==> src/rtl/clock_time_keeper.sv <==
// clock_time_keeper
//   Time-of-day core for the VGA clock. Divides regular_clk down to a 1 Hz
//   tick and keeps 24-hour time in BCD. It also applies the set/clear
//   commands that come from the debounced buttons.
//
// Ports
//   regular_clk      system clock (CLK_HZ cycles per second)
//   reset            asynchronous, active-high reset
//   hour_btn         hour-set pulse: advances hours by one, 23 -> 00
//   min_btn          minute-set pulse: advances minutes by one, no carry out
//   sec_btn          seconds-clear pulse: seconds and prescaler go to 0
//   hours_tens/units BCD hours 00..23
//   min_tens/units   BCD minutes 00..59
//   sec_tens/units   BCD seconds 00..59
//   sec_tick         one-cycle strobe, high in the cycle the new seconds value appears
module clock_time_keeper #(
    parameter int CLK_HZ = 25_000_000
) (
    input  logic       regular_clk,
    input  logic       reset,
    input  logic       hour_btn,
    input  logic       min_btn,
    input  logic       sec_btn,
    output logic [1:0] hours_tens,
    output logic [3:0] hours_units,
    output logic [2:0] min_tens,
    output logic [3:0] min_units,
    output logic [2:0] sec_tens,
    output logic [3:0] sec_units,
    output logic       sec_tick
);
    localparam int            PW     = $clog2(CLK_HZ);
    localparam logic [PW-1:0] PRE_TC = PW'(CLK_HZ - 1);

    // Button order inside the vectors: [2]=hour, [1]=min, [0]=sec.
    logic [2:0]    btn_q;
    logic [2:0]    ev_q, ev_d;
    logic [PW-1:0] pre_q, pre_d;
    logic [1:0]    hr_t_q, hr_t_d;
    logic [3:0]    hr_u_q, hr_u_d;
    logic [2:0]    mn_t_q, mn_t_d;
    logic [3:0]    mn_u_q, mn_u_d;
    logic [2:0]    sc_t_q, sc_t_d;
    logic [3:0]    sc_u_q, sc_u_d;
    logic          tick_q, tick_d;

    logic tick, sec_carry, min_carry;
    logic hour_ev, min_ev, sec_ev;

    // The rising-edge event is registered before it is used. This gives the
    // two-cycle button-to-field latency, and it keeps every output a
    // register away from the inputs.
    assign ev_d    = {hour_btn, min_btn, sec_btn} & ~btn_q;
    assign hour_ev = ev_q[2];
    assign min_ev  = ev_q[1];
    assign sec_ev  = ev_q[0];
    assign tick    = (pre_q == PRE_TC);

    always_comb begin
        pre_d     = tick ? '0 : pre_q + 1'b1;
        sc_t_d    = sc_t_q;
        sc_u_d    = sc_u_q;
        mn_t_d    = mn_t_q;
        mn_u_d    = mn_u_q;
        hr_t_d    = hr_t_q;
        hr_u_d    = hr_u_q;
        sec_carry = 1'b0;
        min_carry = 1'b0;

        // Seconds: a clear beats the tick and swallows its carry.
        if (sec_ev) begin
            pre_d  = '0;
            sc_t_d = '0;
            sc_u_d = '0;
        end else if (tick) begin
            if (sc_u_q == 4'd9) begin
                sc_u_d = '0;
                if (sc_t_q == 3'd5) begin
                    sc_t_d    = '0;
                    sec_carry = 1'b1;
                end else begin
                    sc_t_d = sc_t_q + 1'b1;
                end
            end else begin
                sc_u_d = sc_u_q + 1'b1;
            end
        end

        // Minutes: a set and a carry together still give a single step. A set
        // never carries into hours.
        if (min_ev || sec_carry) begin
            if (mn_u_q == 4'd9) begin
                mn_u_d = '0;
                if (mn_t_q == 3'd5) begin
                    mn_t_d    = '0;
                    min_carry = ~min_ev;
                end else begin
                    mn_t_d = mn_t_q + 1'b1;
                end
            end else begin
                mn_u_d = mn_u_q + 1'b1;
            end
        end

        // Hours: a set and a carry together still give a single step.
        if (hour_ev || min_carry) begin
            if (hr_t_q == 2'd2 && hr_u_q == 4'd3) begin
                hr_t_d = '0;
                hr_u_d = '0;
            end else if (hr_u_q == 4'd9) begin
                hr_u_d = '0;
                hr_t_d = hr_t_q + 1'b1;
            end else begin
                hr_u_d = hr_u_q + 1'b1;
            end
        end
    end

    assign tick_d = tick & ~sec_ev;

    always_ff @(posedge regular_clk or posedge reset) begin
        if (reset) begin
            btn_q  <= '0;
            ev_q   <= '0;
            pre_q  <= '0;
            sc_t_q <= '0;
            sc_u_q <= '0;
            mn_t_q <= '0;
            mn_u_q <= '0;
            hr_t_q <= '0;
            hr_u_q <= '0;
            tick_q <= 1'b0;
        end else begin
            btn_q  <= {hour_btn, min_btn, sec_btn};
            ev_q   <= ev_d;
            pre_q  <= pre_d;
            sc_t_q <= sc_t_d;
            sc_u_q <= sc_u_d;
            mn_t_q <= mn_t_d;
            mn_u_q <= mn_u_d;
            hr_t_q <= hr_t_d;
            hr_u_q <= hr_u_d;
            tick_q <= tick_d;
        end
    end

    assign hours_tens  = hr_t_q;
    assign hours_units = hr_u_q;
    assign min_tens    = mn_t_q;
    assign min_units   = mn_u_q;
    assign sec_tens    = sc_t_q;
    assign sec_units   = sc_u_q;
    assign sec_tick    = tick_q;
endmodule

==> config.mk <==
export PLATFORM = ihp-sg13g2
export DESIGN_NAME = clock_time_keeper
export DESIGN_NICKNAME = d
export VERILOG_FILES = /design/src/rtl/clock_time_keeper.sv
export SDC_FILE = /design/constraint.sdc
export NUM_CORES = 1
export LEC_CHECK = 0
export ABC_AREA = 1
export BUFFER_PORTS_ARGS = -buffer_cell sg13g2_buf_4
export CORE_MARGIN = 20
export CORE_UTILIZATION = 41
export CTS_CLUSTER_SIZE = 5
export DETAILED_ROUTE_END_ITERATION = 16
export HOLD_SLACK_MARGIN = 0.02
export PLACE_DENSITY = 0.59
export RECOVER_POWER = 100
export SLEW_MARGIN = 10
export SYNTH_ARGS = -nofsm -noshare
export SYNTH_HDL_FRONTEND = slang
export SYNTH_SLANG_ARGS = --single-unit
==> constraint.sdc <==
create_clock -name regular_clk -period 2.33 [get_ports regular_clk]
set_clock_uncertainty 0.15 [all_clocks]
set_input_delay 0.5825 -clock regular_clk [delete_from_list [all_inputs] [get_ports regular_clk]]
set_output_delay 0.5825 -clock regular_clk [all_outputs]
set_load 0.05 [all_outputs]
==> metrics.log <==
[metrics] height of the chip: approximately 140 um
[metrics] number of standard cells after synthesis: between 200 and 300
[metrics] Period minus WS final: approximately 2.1 ns
[metrics] total power density per cell area: approximately 440 mW/mm^2
[metrics] total wirelength of the detailed-routed design: 6210 um
[metrics] Synth cell types: 23
[metrics] IO buf count: 25
[metrics] max-fanout violation count: 0
[metrics] max-cap violation count: 0
[metrics] Metal3 GRT Util: under 10%
[metrics] post-CTS clock slew at the launch and capture registers of the worst setup and hold paths: ~0.050 ns
[metrics] kind of end point of the critical path: register
[metrics] setup repair after global routing missed its margin: no
[metrics] Setup WS post-layout: 0.240 ns
[metrics] list of most frequent post-synthesis cells: 52 x sg13g2_dfrbpq_1, 46 x sg13g2_inv_1, 41 x sg13g2_nor2_1
[metrics] buffering stage count on the worst path with inverters included: 1
[metrics] largest net degree at the start of global routing: 9
[metrics] tap cells: 0
[metrics] Sum Neg Setup Slack: 0 ns
[metrics] clock tree root buffer cell: sg13g2_buf_4
[metrics] Arrival @ worst endpoint: just over 2 ns
[metrics] Die W: 143 um
[metrics] share of the cycle needed by the critical path after routing: between 80% and 90%
[metrics] count leader, synth: sg13g2_dfrbpq_1
[metrics] first-pass GRT wire length: slightly above 10000 um
[metrics] number of vias in the routed layout: about 1800
[metrics] initial standard-cell utilization of the core: between 40% and 50%
[metrics] slowest stage delay, CP: about 0.21 ns
[metrics] largest cells by area after synthesis: sg13g2_dfrbpq_1 59%, sg13g2_nor2_1 6.9%, sg13g2_nor3_1 6.3%, sg13g2_inv_1 5.8%, sg13g2_nand2_1 4.4%
[metrics] mean instance size in the synthesized netlist: between 15 and 20 um^2
[metrics] worst-path cell with the longest stage delay: sg13g2_nand4_1
[metrics] number of buffers added by the clock tree synthesis step: 9
[metrics] clock sink count: 52
[metrics] Final setup violation count: 0
[metrics] remaining global-route overflow: 0
[metrics] CTS tree: done
[metrics] Synthesis Warnings: 1
[metrics] highest ir drop seen on vdd: around 0.0038 V
[metrics] Worst-Margin Slew: 0.230 ns
[metrics] GR Metal4 Demand/Resource: 0%
[metrics] most numerous cell on the critical path: sg13g2_nand4_1
[metrics] kind of path behind the tightest hold check: register to register
[metrics] hold violation total from the final report: 0
[metrics] # DRC: 0
[metrics] antenna fix cells: 0
[metrics] number of nets with antenna violations after routing: 0
[metrics] post-CTS resize count: 0
[metrics] crit path launch type: register
[metrics] number of ports placed on the die boundary: 26
[metrics] number of antenna violations at the first check in global routing: 0
[metrics] Mapped Area: roughly 0.0043 mm^2
[metrics] worst-case hold slack: between 0.07 and 0.08 ns
[metrics] core area: about 0.01 mm^2
[metrics] NumNets Final: approximately 320
[metrics] library cell with the largest summed area after synthesis: sg13g2_dfrbpq_1
[metrics] top-area cell type share of the netlist area: 58.8%
[metrics] Synth-to-Final Area Change: 9.88%
[metrics] #FFs+latches synth: 52
[metrics] post-DP HPWL: ~4800 um
[metrics] highest clock rate: 479 MHz
[metrics] power after layout: 2.09 mW
[metrics] violation count after the first detailed-route iteration: between 70 and 80
[metrics] number of global-route vias before repair: around 1800
[metrics] Metal2 Track Usage GR: approximately 11%
[metrics] post-route non-filler standard cell count: around 320
[metrics] Pleak: about 340 nW
[metrics] CP top delay family: simple AND/OR/NAND/NOR gates
[metrics] Top Usage Layer GRT: Metal2
[metrics] CTS HTree Levels: 3
[metrics] clk buf depth: 2
[metrics] worst setup timing slack at the placement stage: about 0.18 ns
[metrics] Max Transition Viols Final: 0
[metrics] clock insertion delay at the later pin of the skew report: around 0.23 ns
[metrics] post-placement cell count: 305
[metrics] die outline area: about 0.020 mm^2
[metrics] outcome: finished, final reports clean
[metrics] # rows: 26
[metrics] drt via density: 5.50
[metrics] Critical Path Fanout Max: 4
[metrics] average detailed-routed wire length per instance: between 15 and 20 um
[metrics] kind of critical path: register to register
[metrics] first-pass iteration count of the detailed router: 5
[metrics] required time worst endpoint: between 2 and 2.5 ns
[metrics] synthesized netlist net count: roughly 270
[metrics] normalized max-slew margin: between 90% and 100%
[metrics] weighted congestion reported at the end of routability-driven placement: around 0.48
[metrics] sequential fraction of the synthesis area: 58.8%
[metrics] share of layout cells above drive strength 1: approximately 5%
[metrics] chain of cells forming the critical path: nand2_1, nor3_2, nand4_1, nor3_2, nand4_1, nor3_1, nand4_1, nor2_1, inv_1, nor2_2, nor2_1, nor3_1
[metrics] overall global routing resource usage: under 10%
[metrics] most frequently used flop master after synthesis: sg13g2_dfrbpq_1
==> metrics by stage <==
stage                     util [%]  instance area (um^2)
after CTS                     49.0                  4930
final                         47.4                  4760
after floorplan                  -                  4330
after global placement        47.5                  4780
after global routing          47.4                  4760
after detailed placement      47.5                  4780
==> cell type report <==
cell class / instances / area, um^2
inverters: 47 / 256
clock inverters: 4 / 21.8
flip-flops and latches: 52 / 2550
multi-input cells: 167 / 1490
fillers: 610 / 5290
repair buffers: 40 / 319
clock buffers: 9 / 131
==> where the power goes <==
| group | switching (mW) | total (mW) | internal, mW |
|---|---|---|---|
| logic | 0.251 | 0.348 | 0.0961 |
| registers | 0.0599 | 1.41 | 1.35 |
| clock network | 0.191 | 0.339 | 0.148 |
==> cells in the final DEF (no fill, tap or decap) <==
master | synthesis | routed
sg13g2_nor2b_2 | 2 | 2
sg13g2_nand3b_1 | 2 | 2
sg13g2_nor2_1 | 41 | 42
sg13g2_a21oi_1 | 7 | 7
sg13g2_inv_1 | 46 | 51
sg13g2_nand2_2 | 3 | 1
sg13g2_nand3_1 | 12 | 12
sg13g2_xnor2_1 | 4 | 4
sg13g2_buf_4 | 0 | 9
sg13g2_dlygate4sd2_1 | 0 | 4
sg13g2_nand2b_1 | 2 | 2
sg13g2_nor4_1 | 5 | 5
sg13g2_xor2_1 | 4 | 4
sg13g2_nand2_1 | 26 | 28
sg13g2_dfrbpq_1 | 52 | 52
sg13g2_nor2b_1 | 7 | 7
sg13g2_and2_1 | 2 | 2
sg13g2_nor3_2 | 4 | 3
sg13g2_o21ai_1 | 11 | 11
sg13g2_nor3_1 | 30 | 31
sg13g2_buf_1 | 2 | 36
sg13g2_nor2_2 | 2 | 1
sg13g2_nand4_1 | 3 | 3
==> cell families after synthesis <==
kind of cell	after synthesis	share of synthesized area (%)
flops	52	58.8
xor+xnor	8	2.68
buf+inv	50	6.49
simple gates	141	28.3
compound gates	18	3.77
==> path summary, 6_finish.rpt <==
| path | cells past startpoint | from | slack, ns | to |
|---|---|---|---|---|
| max in group asynchronous | 4 | reset | 0.86 | sec_units[2] |
| min | 1 | btn_q[1] | 0.08 | ev_q[1] |
| min in group asynchronous | 2 | reset | 0.62 | btn_q[2] |
| max reg2reg | 12 | pre_q[0] | 0.24 | pre_q[22] |
| min reg2reg | 1 | btn_q[1] | 0.08 | ev_q[1] |
| max | 12 | pre_q[0] | 0.24 | pre_q[22] |
==> what timing repair did <==
item | CTS | global route
hold endpoints to repair | 0 | 0
endpoints found under the setup margin | 0 | 4
setup buffers | 0 | 1
hold buffers | 0 | 0
==> flip-flops by register name, summed over array words and instances, names as in the netlist <==
signal,cells
pre_q,25
hours_units,4
min_units,4
sec_units,4
btn_q,3
ev_q,3
min_tens,3
sec_tens,3
hours_tens,2
sec_tick,1
==> layer usage <==
| metal | wire (um) | part of all wire (%) | vias up |
|---|---|---|---|
| Metal5 | 0 | 0 | - |
| Metal4 | 66 | 1.1 | 0 |
| Metal3 | 2660 | 43 | 6 |
| Metal2 | 3490 | 56 | 751 |
| Metal1 | - | - | 996 |
No activity file was read; power rests on OpenSTA's default activity.
